`config.mk`:
```
export PLATFORM = asap7
export DESIGN_NAME = seq_decimal_formatter_flat
export DESIGN_NICKNAME = d
export VERILOG_FILES = /design/src/rtl/seq_decimal_formatter_if.sv /design/src/rtl/seq_decimal_formatter.sv /design/src/flat_wrapper.sv
export SDC_FILE = /design/constraint.sdc
export NUM_CORES = 1
export LEC_CHECK = 0
export BUFFER_PORTS_ARGS = -buffer_cell BUFx2_ASAP7_75t_R
export CELL_PAD_IN_SITES_DETAIL_PLACEMENT = 0
export CELL_PAD_IN_SITES_GLOBAL_PLACEMENT = 1
export CORE_MARGIN = 1.2
export CORE_UTILIZATION = 30
export CORNER = BC
export CTS_BUF_LIST = BUFx4_ASAP7_75t_R BUFx8_ASAP7_75t_R
export DETAILED_ROUTE_END_ITERATION = 10
export GPL_TIMING_DRIVEN = 0
export PLACE_DENSITY = 0.54
export SLEW_MARGIN = 30
export SYNTH_ARGS = -nofsm -noshare
export SYNTH_HDL_FRONTEND = slang
export SYNTH_SLANG_ARGS = --single-unit
```
`constraint.sdc`:
```
# times in ps, capacitances in fF
create_clock -name clk -period 446 [get_ports clk]
set_input_delay 66.9 -clock clk [delete_from_list [all_inputs] [get_ports clk]]
set_output_delay 66.9 -clock clk [all_outputs]
set_load 0.5 [all_outputs]
```
`src/rtl/seq_decimal_formatter_if.sv`:
```
// Handshake bundle for the signed-binary to BCD formatter.
// The master drives values in and drains results; the slave is the converter.
interface seq_decimal_formatter_if #(
  parameter int WIDTH  = 32,
  parameter int DIGITS = 10,
  parameter int CNT_W  = 4
);
  logic                  in_valid;
  logic                  in_ready;
  logic [WIDTH-1:0]      in_value;
  logic                  out_valid;
  logic                  out_ready;
  logic                  out_neg;
  logic [4*DIGITS-1:0]   out_bcd;
  logic [CNT_W-1:0]      out_ndigits;

  modport master (
    output in_valid, in_value, out_ready,
    input  in_ready, out_valid, out_neg, out_bcd, out_ndigits
  );

  modport slave (
    input  in_valid, in_value, out_ready,
    output in_ready, out_valid, out_neg, out_bcd, out_ndigits
  );
endinterface

```
`src/rtl/seq_decimal_formatter.sv`:
```
// Sequential signed-binary to BCD converter (double-dabble, one bit per cycle).
// Accepts a two's-complement value, converts its magnitude to packed BCD and
// reports sign plus significant-digit count. All outputs are registered.
module seq_decimal_formatter #(
  parameter int WIDTH  = 32,
  parameter int DIGITS = 10,
  parameter int CNT_W  = 4
) (
  input  logic                  clk,
  input  logic                  rst,
  seq_decimal_formatter_if.slave bus
);

  localparam int BIT_W = $clog2(WIDTH + 1);
  localparam int BCD_W = 4 * DIGITS;

  typedef enum logic [1:0] {
    IDLE  = 2'd0,
    SHIFT = 2'd1,
    DONE  = 2'd2
  } state_t;

  state_t             state_r;
  logic [BIT_W-1:0]   cnt_r;
  logic [WIDTH-1:0]   mag_r;
  logic [BCD_W-1:0]   bcd_r;
  logic               sign_r;
  logic               in_ready_r;
  logic               out_valid_r;
  logic               out_neg_r;
  logic [BCD_W-1:0]   out_bcd_r;
  logic [CNT_W-1:0]   out_ndigits_r;

  logic [BCD_W-1:0]        bcd_adj_s;
  logic [BCD_W+WIDTH-1:0]  shift_s;
  logic [BCD_W-1:0]        bcd_next_s;
  logic [WIDTH-1:0]        mag_next_s;

  // Add 3 to every nibble >= 5 so the following left shift carries correctly.
  function automatic logic [BCD_W-1:0] add3_nibbles(input logic [BCD_W-1:0] b);
    logic [BCD_W-1:0] r;
    logic [3:0]       nib;
    r = '0;
    for (int i = 0; i < DIGITS; i++) begin
      nib = b[4*i +: 4];
      if (nib >= 4'd5) begin
        r[4*i +: 4] = nib + 4'd3;
      end else begin
        r[4*i +: 4] = nib;
      end
    end
    return r;
  endfunction

  // One plus the index of the highest nonzero nibble; zero still shows one digit.
  function automatic logic [CNT_W-1:0] count_digits(input logic [BCD_W-1:0] b);
    logic [CNT_W-1:0] n;
    n = CNT_W'(1);
    for (int i = 1; i < DIGITS; i++) begin
      if (b[4*i +: 4] != 4'd0) begin
        n = CNT_W'(i + 1);
      end else begin
        n = n;
      end
    end
    return n;
  endfunction

  // Magnitude of a two's-complement value; the most negative value maps to 2^(WIDTH-1).
  function automatic logic [WIDTH-1:0] magnitude(input logic [WIDTH-1:0] v);
    logic [WIDTH-1:0] m;
    if (v[WIDTH-1]) begin
      m = ~v + WIDTH'(1);
    end else begin
      m = v;
    end
    return m;
  endfunction

  assign bcd_adj_s  = add3_nibbles(bcd_r);
  assign shift_s    = {bcd_adj_s, mag_r} << 1;
  assign bcd_next_s = shift_s[BCD_W+WIDTH-1:WIDTH];
  assign mag_next_s = shift_s[WIDTH-1:0];

  assign bus.in_ready    = in_ready_r;
  assign bus.out_valid   = out_valid_r;
  assign bus.out_neg     = out_neg_r;
  assign bus.out_bcd     = out_bcd_r;
  assign bus.out_ndigits = out_ndigits_r;

  // Control FSM and datapath: capture, WIDTH shift-add-3 steps, hold result until drained.
  always_ff @(posedge clk or negedge rst) begin
    if (!rst) begin
      state_r       <= IDLE;
      cnt_r         <= '0;
      mag_r         <= '0;
      bcd_r         <= '0;
      sign_r        <= 1'b0;
      in_ready_r    <= 1'b1;
      out_valid_r   <= 1'b0;
      out_neg_r     <= 1'b0;
      out_bcd_r     <= '0;
      out_ndigits_r <= '0;
    end else begin
      case (state_r)
        IDLE: begin
          in_ready_r  <= 1'b1;
          out_valid_r <= 1'b0;
          if (bus.in_valid && in_ready_r) begin
            sign_r     <= bus.in_value[WIDTH-1];
            mag_r      <= magnitude(bus.in_value);
            bcd_r      <= '0;
            cnt_r      <= BIT_W'(WIDTH);
            in_ready_r <= 1'b0;
            state_r    <= SHIFT;
          end
        end
        SHIFT: begin
          bcd_r <= bcd_next_s;
          mag_r <= mag_next_s;
          cnt_r <= cnt_r - BIT_W'(1);
          if (cnt_r == BIT_W'(1)) begin
            out_bcd_r     <= bcd_next_s;
            out_neg_r     <= sign_r;
            out_ndigits_r <= count_digits(bcd_next_s);
            out_valid_r   <= 1'b1;
            state_r       <= DONE;
          end
        end
        DONE: begin
          if (bus.out_ready) begin
            out_valid_r <= 1'b0;
            in_ready_r  <= 1'b1;
            state_r     <= IDLE;
          end
        end
        default: begin
          state_r     <= IDLE;
          in_ready_r  <= 1'b1;
          out_valid_r <= 1'b0;
        end
      endcase
    end
  end

endmodule

```
`src/flat_wrapper.sv`:
```
// flat-port wrapper written by rule: the top's interface ports become plain ports
module seq_decimal_formatter_flat 
#(
  parameter int WIDTH  = 32,
  parameter int DIGITS = 10,
  parameter int CNT_W  = 4
)
  (clk, rst, bus_in_valid, bus_in_value, bus_out_ready, bus_in_ready, bus_out_valid, bus_out_neg, bus_out_bcd, bus_out_ndigits);
  seq_decimal_formatter_if #(.WIDTH(WIDTH), .DIGITS(DIGITS), .CNT_W(CNT_W)) bus_i ();
  input  logic clk;
  input  logic rst;
  input wire logic [$bits(bus_i.in_valid)-1:0] bus_in_valid;
  input wire logic [$bits(bus_i.in_value)-1:0] bus_in_value;
  input wire logic [$bits(bus_i.out_ready)-1:0] bus_out_ready;
  output wire logic [$bits(bus_i.in_ready)-1:0] bus_in_ready;
  output wire logic [$bits(bus_i.out_valid)-1:0] bus_out_valid;
  output wire logic [$bits(bus_i.out_neg)-1:0] bus_out_neg;
  output wire logic [$bits(bus_i.out_bcd)-1:0] bus_out_bcd;
  output wire logic [$bits(bus_i.out_ndigits)-1:0] bus_out_ndigits;
  assign bus_i.in_valid = bus_in_valid;
  assign bus_i.in_value = bus_in_value;
  assign bus_i.out_ready = bus_out_ready;
  assign bus_in_ready = bus_i.in_ready;
  assign bus_out_valid = bus_i.out_valid;
  assign bus_out_neg = bus_i.out_neg;
  assign bus_out_bcd = bus_i.out_bcd;
  assign bus_out_ndigits = bus_i.out_ndigits;
  seq_decimal_formatter #(.WIDTH(WIDTH), .DIGITS(DIGITS), .CNT_W(CNT_W)) u_core (.clk(clk), .rst(rst), .bus(bus_i));
endmodule
```
## Word level (Yosys, flattened, before mapping)

Cells that the tools add are included.

| operators by class | value |
|---|---|
| $add $sub $neg | 12 |
| $lt $le $gt $ge | 10 |
| equal/unequal tests | 6 |
| muxes and demuxes | 36 |
| bitwise operators | 2 |
| reductions and logical operators | 18 |

Operator list:

| operator | number |
|---|---|
| case mux 40 bit (2 select lines) | 1 |
| 2-to-1 mux 32 bit | 2 |
| case mux 32 bit (2 select lines) | 1 |
| 2-to-1 mux 4 bit | 12 |
| greater-or-equal comparator 4 x 3 -> 1 bit (second input constant) | 10 |
| 2-to-1 mux 40 bit | 1 |
| adder 4 x 2 -> 4 bit (second input constant) | 9 |
| nonzero test 4 bit | 9 |
| adder 32 x 1 -> 32 bit (second input constant) | 1 |
| NOT 32 bit | 1 |
| 2-to-1 mux 3 bit | 5 |
| case mux 6 bit (2 select lines) | 1 |
| 2-to-1 mux 2 bit | 5 |
| AND reduction 2 bit | 5 |
| equality test 6 x 1 -> 1 bit (second input constant) | 1 |
| 2-to-1 mux 6 bit | 1 |
| case mux 2 bit (3 select lines) | 1 |
| subtractor 6 x 1 -> 6 bit (second input constant) | 1 |
| 2-to-1 mux 1 bit | 4 |
| inequality test 2 x 1 -> 1 bit (second input constant) | 2 |
| adder 3 x 2 -> 3 bit (second input constant) | 1 |
| case mux 1 bit (3 select lines) | 1 |
| AND reduction 3 bit | 1 |
| equality test 2 x 1 -> 1 bit (second input constant) | 1 |
| 7 further kinds | 7 |

| storage, ports and cells | value |
|---|---|
| register bits | 128 |
| bits of input ports | 36 |
| output and inout bits | 47 |
| logic and storage cells | 94 |

## Longest topological paths before layout

Gate-level depths: netlist of run 1.

| depth | value |
|---|---|
| depth after elaboration | 12 |
| mapped depth | 7 |
| gate-level depth less buffers | 6 |

## Least setup slack after synthesis of run 1

OpenSTA, ideal clock, no wires.

| timing | value |
|---|---|
| path type | input port to flip-flop |
| from | input bus_in_value[3] |
| to | register u_core.mag_r[23] |
| library setup time | 14.7 ps |
| arrival time | 239.2 ps |
| data required time | 431.3 ps |
| setup slack | 192.1 ps |
| stages on the path | 7 |
| buffers on the path | 1 |
| cells stage by stage | OR5x1 > OR4x1 > BUFx6f > OR3x2 > OA21x2 > XOR2x2 > AO21x1 |

| on the way | value |
|---|---|
| cells in the longest elaborated chain, start to end | 5 |

Ends and longest elaborated chain:

| what | line | RTL |
|---|---|---|
| start: declaration | flat_wrapper.sv:13 | `input wire logic [$bits(bus_i.in_value)-1:0] bus_in_value;` |
| NOT 32 bit | seq_decimal_formatter.sv:73 | `m = ~v + WIDTH'(1);` |
| adder 32 x 1 -> 32 bit | seq_decimal_formatter.sv:73 |  |
| 2-to-1 mux 32 bit | seq_decimal_formatter.sv:72 | `if (v[WIDTH-1]) begin` |
| 2-to-1 mux 32 bit | seq_decimal_formatter.sv:109 | `if (bus.in_valid && in_ready_r) begin` |
| case mux 32 bit (2 select lines) | seq_decimal_formatter.sv:105 | `case (state_r)` |
| end signal: assignment | seq_decimal_formatter.sv:111 | `mag_r <= magnitude(bus.in_value);` |
| end signal: assignment | seq_decimal_formatter.sv:120 | `mag_r <= mag_next_s;` |
| end: declaration | seq_decimal_formatter.sv:25 | `logic [WIDTH-1:0] mag_r;` |

No other way between the ends. The select of a mux whose other input is x is not followed.
A chain may end at the register's enable or synchronous reset.

## Final worst setup path of run 1

| timing | value |
|---|---|
| from | register u_core.state_r[0] |
| to | register u_core.mag_r[4] |

| on the way | value |
|---|---|
| cells in the longest elaborated chain, start to end | 3 |
| elaborated cells between the ends (all ways) | 6 |
| classes of those cells | 2 x eq/ne; 1 x mux; 3 x reduce/logical |

Ends and longest elaborated chain:

| what | line | RTL |
|---|---|---|
| start: declaration | seq_decimal_formatter.sv:23 | `state_t state_r;` |
| start signal: assignment | seq_decimal_formatter.sv:94 | `state_r <= IDLE;` |
| start signal: assignment | seq_decimal_formatter.sv:115 | `state_r <= SHIFT;` |
| start signal: assignment | seq_decimal_formatter.sv:127 | `state_r <= DONE;` |
| logical NOT 2 bit or equality test 2 x 1 -> 1 bit (tied branches) | seq_decimal_formatter.sv:105 |  |
| inequality test 2 x 1 -> 1 bit (no line) or nonzero test 2 bit (tied branches) | -- |  |
| AND reduction 2 bit (no line) | -- |  |

Parallel ways exist; a longest one is shown, timed or not.

==> impl_metrics.yaml, run 1 <==
grt:
  grt_pass1_wl_um: 3930
  grt_overflow: 0
  grt_pass1_vias: 7185
  grt_max_degree: 51
  grt_usage: 0.0674
status:
  outcome: "complete, no violations"
logic_synthesis:
  synth.distinct_cells: 31
  synth_area_leader_cell: "DFFASRHQNx1"
  synth_cells: 786
  syn-mean-instance-area_um2: 0.141
  synth_area_leaders: "DFFASRHQNx1, OA21x2, OAI22x1, NAND2x1, AO21x1"
  synth_top_area_frac: 0.438
  ys_ff_latch: 128
  yosys_warnings: 1
  yosysMostFrequentCell: "DFFASRHQNx1"
  synth_async_sr_flop_share: 1.00
  yosys-top-cells-count: "DFFASRHQNx1, OA21x2, INVx1"
  syn_area_um2: 111
  yosysSeqAreaShare: 0.438
  ys.flop_type: "DFFASRHQNx1"
timing:
  relSlewSlack: 0.633
  drv_slew: 0
  tightest_slew_ps: 117
  finalSetupViolCount: 0
  tns_ps: 0
  period_needed_ps: 255
  max_clock_freq_ghz: 3.92
  rsz0062_at_grt: "no"
  worst_clock_skew_ps: 5.42
  hold_viol: 0
  fin_crit_sh: 0.572
run:
  cap_violations: 0
routing:
  detail_route.wl_per_cell_um: 2.18
  vias: 7782
  drt_iter0_drc: 208
  drt_pass1_iterations: 4
  routed_wl_um: 2550
  drc: 0
  ant_nets: 0
  post_drt_via_cell_ratio: 6.66
clocking:
  clockBufferDepth: 2
  cts_setup_buffers: 0
  numCtsBuffers: 17
  clock_sinks: 128
  cts_root_buf: "BUFx4"
  cts_resized: 0
  path_clk_slew_ps: 13
  hold_buffers: 0
  clkLatencyLatePin_ps: 61
  cts_max_level: 4
  cts_tree: "done"
finish:
  antenna_cells: 0
  drive_above_1_share: 0.345
  nNetsFinal: 1051
  fillers: 1913
  syn_to_final_growth_pct: 18.5
floorplanning:
  fp.dieW_um: 21.6
  initial_core_util: 0.306
  die-area_um2: 467
  coreArea_um2: 362
  ios: 83
  core.rowCount: 70
  die_h_um: 21.6
setup_path:
  cp-start-kind: "flop"
  endpoint_kind: "flop"
  crit_required_ps: 499
  critical_path.max_fanout: 10
  rr_worst_depth: 6
  arrival_ps: 308
  rr_endpoint: "u_core.mag_r[4]"
  path_class: "reg2reg"
  reg2reg_slack_ps: 191
  rr_startpoint: "u_core.state_r[0]"
power:
  leakagePower_nw: 63.0
  p_per_area_nw_per_um2: 19600
  p_total_w: 0.00257
  ir_worst_vdd_mv: 3.51
placed_design:
  port_buffers: 81
  gp_congestion: 0.533
  dp_hpwl_um: 1870
worst_hold_path:
  hold_class: "in2async"
[how the worst max path moves through the flow]
| stage | from | slack, ps | to |
|---|---|---|---|
| after floorplan | bus_in_value[3] | 192 | u_core.mag_r[23] |
| after global placement | rst | 131 | u_core.bus.in_ready |
| after detailed placement | bus_in_value[0] | 165 | u_core.mag_r[31] |
| after CTS | u_core.state_r[0] | 191 | u_core.mag_r[11] |
| after global routing | u_core.state_r[0] | 180 | u_core.mag_r[4] |
| final | u_core.state_r[0] | 191 | u_core.mag_r[4] |
[cells in the final DEF, fill, tap and decap left out, types with 23 or more instances in the layout]
master	instances
DFFASRHQNx1	128
NAND2x1	75
INVx1	93
TIEHIx1	128
OAI21x1	28
XNOR2x2	23
OR3x1	27
OA21x2	96
OAI22x1	45
AO21x1	60
BUFx2	151
[registers in the layout, indices dropped and copies added (netlist names)]
register	cells
u_core.bus.out_valid	1
u_core.state_r	2
u_core.mag_r	32
u_core.bus.out_ndigits	4
u_core.cnt_r	6
u_core.bcd_r	40
u_core.bus.in_ready	1
u_core.bus.out_neg	1
u_core.bus.out_bcd	40
u_core.sign_r	1
[where the power goes]
group	total, W	internal (W)	switching [W]
registers	0.000793	0.000693	0.000101
logic	0.00139	0.000655	0.000731
clock network	0.000391	0.000200	0.000191
[metal layers]
layer	vias to the layer above	global-route usage	wire length [um]
M2	4484	0.155	1080
M1	2999	-	-
M4	56	0.0185	126
M7	-	0	0
M3	243	0.141	1290
M6	0	0	0
M5	0	0.0130	51
[metrics by stage]
step	cells	utilization	hold WS (ps)	setup WS [ps]	instance area, um^2
3_3_place_gp	1134	0.349	37.4	131	126
6_report	1168	0.362	16.6	191	131
5_1_grt	1168	0.362	13.3	180	131
2_1_floorplan	913	-	36.5	192	116
4_1_cts	1168	0.362	15.1	191	131
3_5_place_dp	1136	0.351	37.8	165	127
[critical path: stages, from the launching register on]
cell         delay, ps
DFFASRHQNx1         52
INVx1               31
OR4x1               44
NAND2x1             32
BUFx2               37
BUFx2               37
OAI21x1             11
[layout make-up]
class                   instances  area (um^2)  share of cell area
flip-flops and latches        128         48.5               0.370
tie cells                     128         5.60              0.0426
multi-input cells             492         52.9               0.403
repair buffers                 83         6.58              0.0501
inverters                      93         4.07              0.0310
clock inverters                13         1.08             0.00822
clock buffers                  19         3.18              0.0242
plain buffers                  72         5.32              0.0405
well taps                     140         4.08              0.0311
[cells by family (layout without fill, tap and decap cells)]
family / count (synthesis) / after routing / synth area share
simple gates: 189 / 189 / 0.154
xor+xnor: 35 / 35 / 0.0507
buf+inv: 165 / 280 / 0.0847
compound gates: 268 / 268 / 0.272
flops: 128 / 128 / 0.438
other cells: 1 / 128 / 0.000395
(Power assumes the default switching activity.)
==> inputs of run 2 (changes only) <==
- PLACE_DENSITY: 0.54 -> 0.56
- clock period: 446 -> 220 ps (I/O delays scaled with it)
==> run 2 against run 1 <==
- flip-flop and latch count did not move
- sequential power rose by 100%
- total power rose by 100%
- routed wire length fell by 0.43%
- setup slack got worse by 180 ps
- critical path type unchanged
- highest routed layer unchanged
==> impl_metrics.yaml, run 2 (synthesis gave the netlist of run 1 again) <==
run:
  cap_violations: 0
clocking:
  cts_root_buf: "BUFx4"
  numCtsBuffers: 17
  clock_sinks: 128
  clockBufferDepth: 2
  clkLatencyLatePin_ps: 60
  cts_tree: "done"
  cts_max_level: 4
  path_clk_slew_ps: 14
setup_path:
  critical_path.max_fanout: 10
  arrival_ps: 258
  crit_required_ps: 264
  slowest_stage: "DFFASRHQNx1"
  crit_path_max_incr_delay_ps: 47
  cpLargestDelayFamily: "simple AND/OR/NAND/NOR gates"
  endpoint_kind: "flop"
  path_cells: "INVx2, OR4x2, AND2x2, BUFx2, AO221x1, OAI21x1"
  crit_buf_inv: 2
  cp-start-kind: "flop"
  path_class: "reg2reg"
grt:
  grt_pass1_vias: 7182
  grt_usage: 0.0672
  grt_pass1_wl_um: 3910
  grt_max_degree: 52
  grt_overflow: 0
timing:
  fin_crit_sh: 0.971
  tns_ps: 0
  worst_clock_skew_ps: 4.65
  hold_viol: 0
  finalSetupViolCount: 0
  max_clock_freq_ghz: 4.68
  relSlewSlack: 0.679
  tightest_slew_ps: 103
  rsz0062_at_grt: "no"
  hold_slack_ps: 3.07
  period_needed_ps: 214
  drv_slew: 0
finish:
  register_area_um2: 48.5
  final_common_cell: "BUFx2"
  final_cells: 1181
  nNetsFinal: 1065
  fillers: 1901
  syn_to_final_growth_pct: 19.6
  multi_input_area_um2: 53.0
  antenna_cells: 0
  final_cell_mix: "BUFx2, DFFASRHQNx1, TIEHIx1"
  drive_above_1_share: 0.357
power:
  leakagePower_nw: 64.3
  p_per_area_nw_per_um2: 39500
  ir_worst_vdd_mv: 7.70
  p_total_w: 0.00523
routing:
  drc: 0
  ant_nets: 0
  drt_iter0_drc: 130
  routed_wl_um: 2540
  post_drt_via_cell_ratio: 6.63
  drt_pass1_iterations: 4
  vias: 7828
  detail_route.wl_per_cell_um: 2.15
floorplanning:
  die_h_um: 21.6
  ios: 83
  core.rowCount: 70
  initial_core_util: 0.306
  die-area_um2: 467
  coreArea_um2: 362
  fp.dieW_um: 21.6
placed_design:
  gp_congestion: 0.534
  dp_hpwl_um: 1860
  port_buffers: 81
  dp_cells: 1136
worst_hold_path:
  hold_class: "in2reg"
status:
  outcome: "complete, no violations"
==> run 2: worst register-to-register path: stages, from the launching register on <==
cell         delay [ps]
DFFASRHQNx1          47
INVx2                19
OR4x2                43
AND2x2               26
BUFx2                28
AO221x1              30
OAI21x1               6
==> run 2: layout make-up <==
type                    instances  area share
multi-input cells             492       0.400
flip-flops and latches        128       0.366
repair buffers                 97      0.0579
tie cells                     128      0.0422
plain buffers                  72      0.0411
inverters                      93      0.0308
well taps                     140      0.0308
clock buffers                  18      0.0232
clock inverters                13     0.00825
==> run 2: final timing paths <==
check,start,end,slack [ps],cells past startpoint
worst max-delay path,u_core.state_r[0],u_core.mag_r[7],6,6
worst min-delay path,bus_in_value[21],u_core.mag_r[21],3,4
worst max register to register,u_core.state_r[0],u_core.mag_r[7],6,6
worst min register to register,u_core.mag_r[11],u_core.mag_r[11],38,1
max in group asynchronous,rst,u_core.bus.out_bcd[29],128,5
min in group asynchronous,rst,u_core.mag_r[31],6,3
==> run 2: metrics by stage <==
step	area, um^2	utilization	setup slack, ps
after global placement	126	0.349	-57.9
after floorplan	116	-	0.337
after CTS	132	0.365	0.179
after detailed placement	127	0.351	-30.0
final	133	0.366	6.38
after global routing	133	0.366	0.161
==> run 2: where the power goes <==
| part | switching [W] | internal [W] | leakage, nW |
|---|---|---|---|
| clock network | 0.000387 | 0.000394 | 3.46 |
| logic | 0.00149 | 0.00136 | 46.4 |
| registers | 0.000196 | 0.00140 | 14.4 |
| total | 0.00208 | 0.00315 | 64.3 |
==> run 2: what timing repair did <==
| item | in CTS | in global routing |
|---|---|---|
| resized for setup | 7 | 5 |
| setup buffers | 1 | 4 |
| endpoints found under the setup margin | 105 | 43 |
| hold endpoints to repair | 41 | 0 |
| hold buffers | 9 | 0 |
==> run 2: layer usage <==
metal	wire length, um	global-route usage	share of wire
M4	142	0.0197	0.056
M3	1270	0.139	0.50
M2	1070	0.154	0.42
M7	0	0	0
M5	55	0.0143	0.022
M6	0	0	0
==> inputs of run 3 (changes only) <==
- PLACE_DENSITY: 0.56 -> default
- PLACE_DENSITY_LB_ADDON: default -> 0.2
==> run 3 against run 2 <==
- die area unchanged
- critical path depth did not move
- cell area increased by 0.44%
- global-route usage shrank 0.081 points
- count of clock-buffer cells in the layout is 9 higher
- flip-flop and latch count stayed put
- total power increased by 1.1%
- routed wire length shrank 1.5%
==> impl_metrics.yaml, run 3 (synthesis gave the netlist of run 1 again) <==
finish:
  nNetsFinal: 1064
  final_cell_mix: "BUFx2, DFFASRHQNx1, TIEHIx1"
  final_common_cell: "BUFx2"
  fillers: 1917
  drive_above_1_share: 0.357
  syn_to_final_growth_pct: 20.2
  antenna_cells: 0
clocking:
  numCtsBuffers: 17
  clkLatencyLatePin_ps: 59
  path_clk_slew_ps: 13
  cts_root_buf: "BUFx4"
  clockBufferDepth: 2
  cts_tree: "done"
  clock_sinks: 128
  cts_max_level: 4
setup_path:
  critical_path.max_fanout: 10
  reg2reg_slack_ps: 4
  endpoint_kind: "flop"
  arrival_ps: 267
  path_class: "reg2reg"
  cp-start-kind: "flop"
  crit_required_ps: 271
routing:
  route.m3.wl_um: 1230
  post_drt_via_cell_ratio: 6.65
  ant_nets: 0
  routed_wl_um: 2500
  detail_route.wl_per_cell_um: 2.11
  wl_m2_um: 1060
  m4WireLength_um: 135
  vias: 7849
  drc: 0
  drt_pass1_iterations: 4
  drt_iter0_drc: 162
timing:
  period_needed_ps: 216
  hold_slack_ps: 4.19
  hold_viol: 0
  relSlewSlack: 0.738
  drv_slew: 0
  finalSetupViolCount: 0
  fin_crit_sh: 0.982
  max_clock_freq_ghz: 4.63
  tightest_slew_ps: 83.9
  tns_ps: 0
  rsz0062_at_grt: "no"
  worst_clock_skew_ps: 4.32
floorplanning:
  initial_core_util: 0.306
  die-area_um2: 467
  fp.dieW_um: 21.6
  core.rowCount: 70
  coreArea_um2: 362
  die_h_um: 21.6
  ios: 83
grt:
  grt_overflow: 0
  grt_usage: 0.0664
  grt_pass1_vias: 7093
  grt_pass1_wl_um: 3860
  grt_max_degree: 41
power:
  p_per_area_nw_per_um2: 39700
  intPower_w: 0.00326
  ir_worst_vdd_mv: 7.52
  combPwrFrac: 0.538
  swShare: 0.383
  pwr-share-seq: 0.303
  clkPwrFrac: 0.159
  leakagePower_nw: 64.8
  switchingPower_w: 0.00202
status:
  outcome: "complete, no violations"
run:
  cap_violations: 0
placed_design:
  gp_congestion: 0.529
  dp_hpwl_um: 1860
  port_buffers: 81
worst_hold_path:
  hold_class: "in2reg"
## run 3: path summary, 6_finish.rpt
check	start	to	cells after the start
setup reg to reg	u_core.state_r[1]	u_core.mag_r[4]	6
max in group asynchronous	rst	u_core.bus.in_ready	5
hold reg to reg	u_core.mag_r[5]	u_core.mag_r[5]	1
setup / recovery	u_core.state_r[1]	u_core.mag_r[4]	6
min in group asynchronous	rst	u_core.bus.out_bcd[10]	4
hold / removal	bus_in_value[10]	u_core.mag_r[10]	4
## run 3: area by class of cell
class / instances / area, um^2 / area share
well taps: 140 / 4.08 / 0.0307
repair buffers: 96 / 7.83 / 0.0588
tie cells: 128 / 5.60 / 0.0420
inverters: 93 / 4.08 / 0.0307
multi-input cells: 492 / 53.0 / 0.398
flip-flops and latches: 128 / 48.5 / 0.364
plain buffers: 72 / 5.44 / 0.0408
clock inverters: 5 / 0.321 / 0.00241
clock buffers: 27 / 4.29 / 0.0322
## run 3: metrics by stage
step	instance area, um^2	power [W]	util	std cells	worst slack (ps)
final	133	0.00529	0.367	1181	4.05
after global routing	133	0.00551	0.367	1181	0.374
after global placement	126	0.00445	0.349	1134	-60.1
after detailed placement	127	0.00446	0.351	1137	-30.4
after CTS	133	0.00532	0.366	1178	1.68
after floorplan	116	0.00396	-	913	0.337
## run 3: critical path, cell delays in order, from the launching register on
cell	delay [ps]
DFFASRHQNx1	56
INVx1	13
OR4x2	40
NAND2x2	20
BUFx2	32
BUFx3	30
OAI21x1	9
## run 3: metal layers
layer,share of wire,GRT usage
M3,0.49,0.133
M7,0,0
M2,0.42,0.154
M4,0.054,0.0189
M5,0.028,0.0183
M6,0,0
## run 3: timing repair
| action | in CTS | in global routing |
|---|---|---|
| resized for setup | 6 | 6 |
| setup endpoints to repair | 101 | 37 |
| setup buffers | 1 | 3 |
| hold buffers | 8 | 0 |
| endpoints found under the hold margin | 29 | 0 |
## run 3: power by group through the flow
stage | Sequential (W) | Clock, W | Combinational (W)
floorplan | 0.00161 | 0 | 0.00235
global placement | 0.00164 | 0 | 0.00281
detailed placement | 0.00163 | 0 | 0.00283
CTS | 0.00161 | 0.000860 | 0.00285
global route | 0.00162 | 0.000885 | 0.00300
finish | 0.00160 | 0.000841 | 0.00284
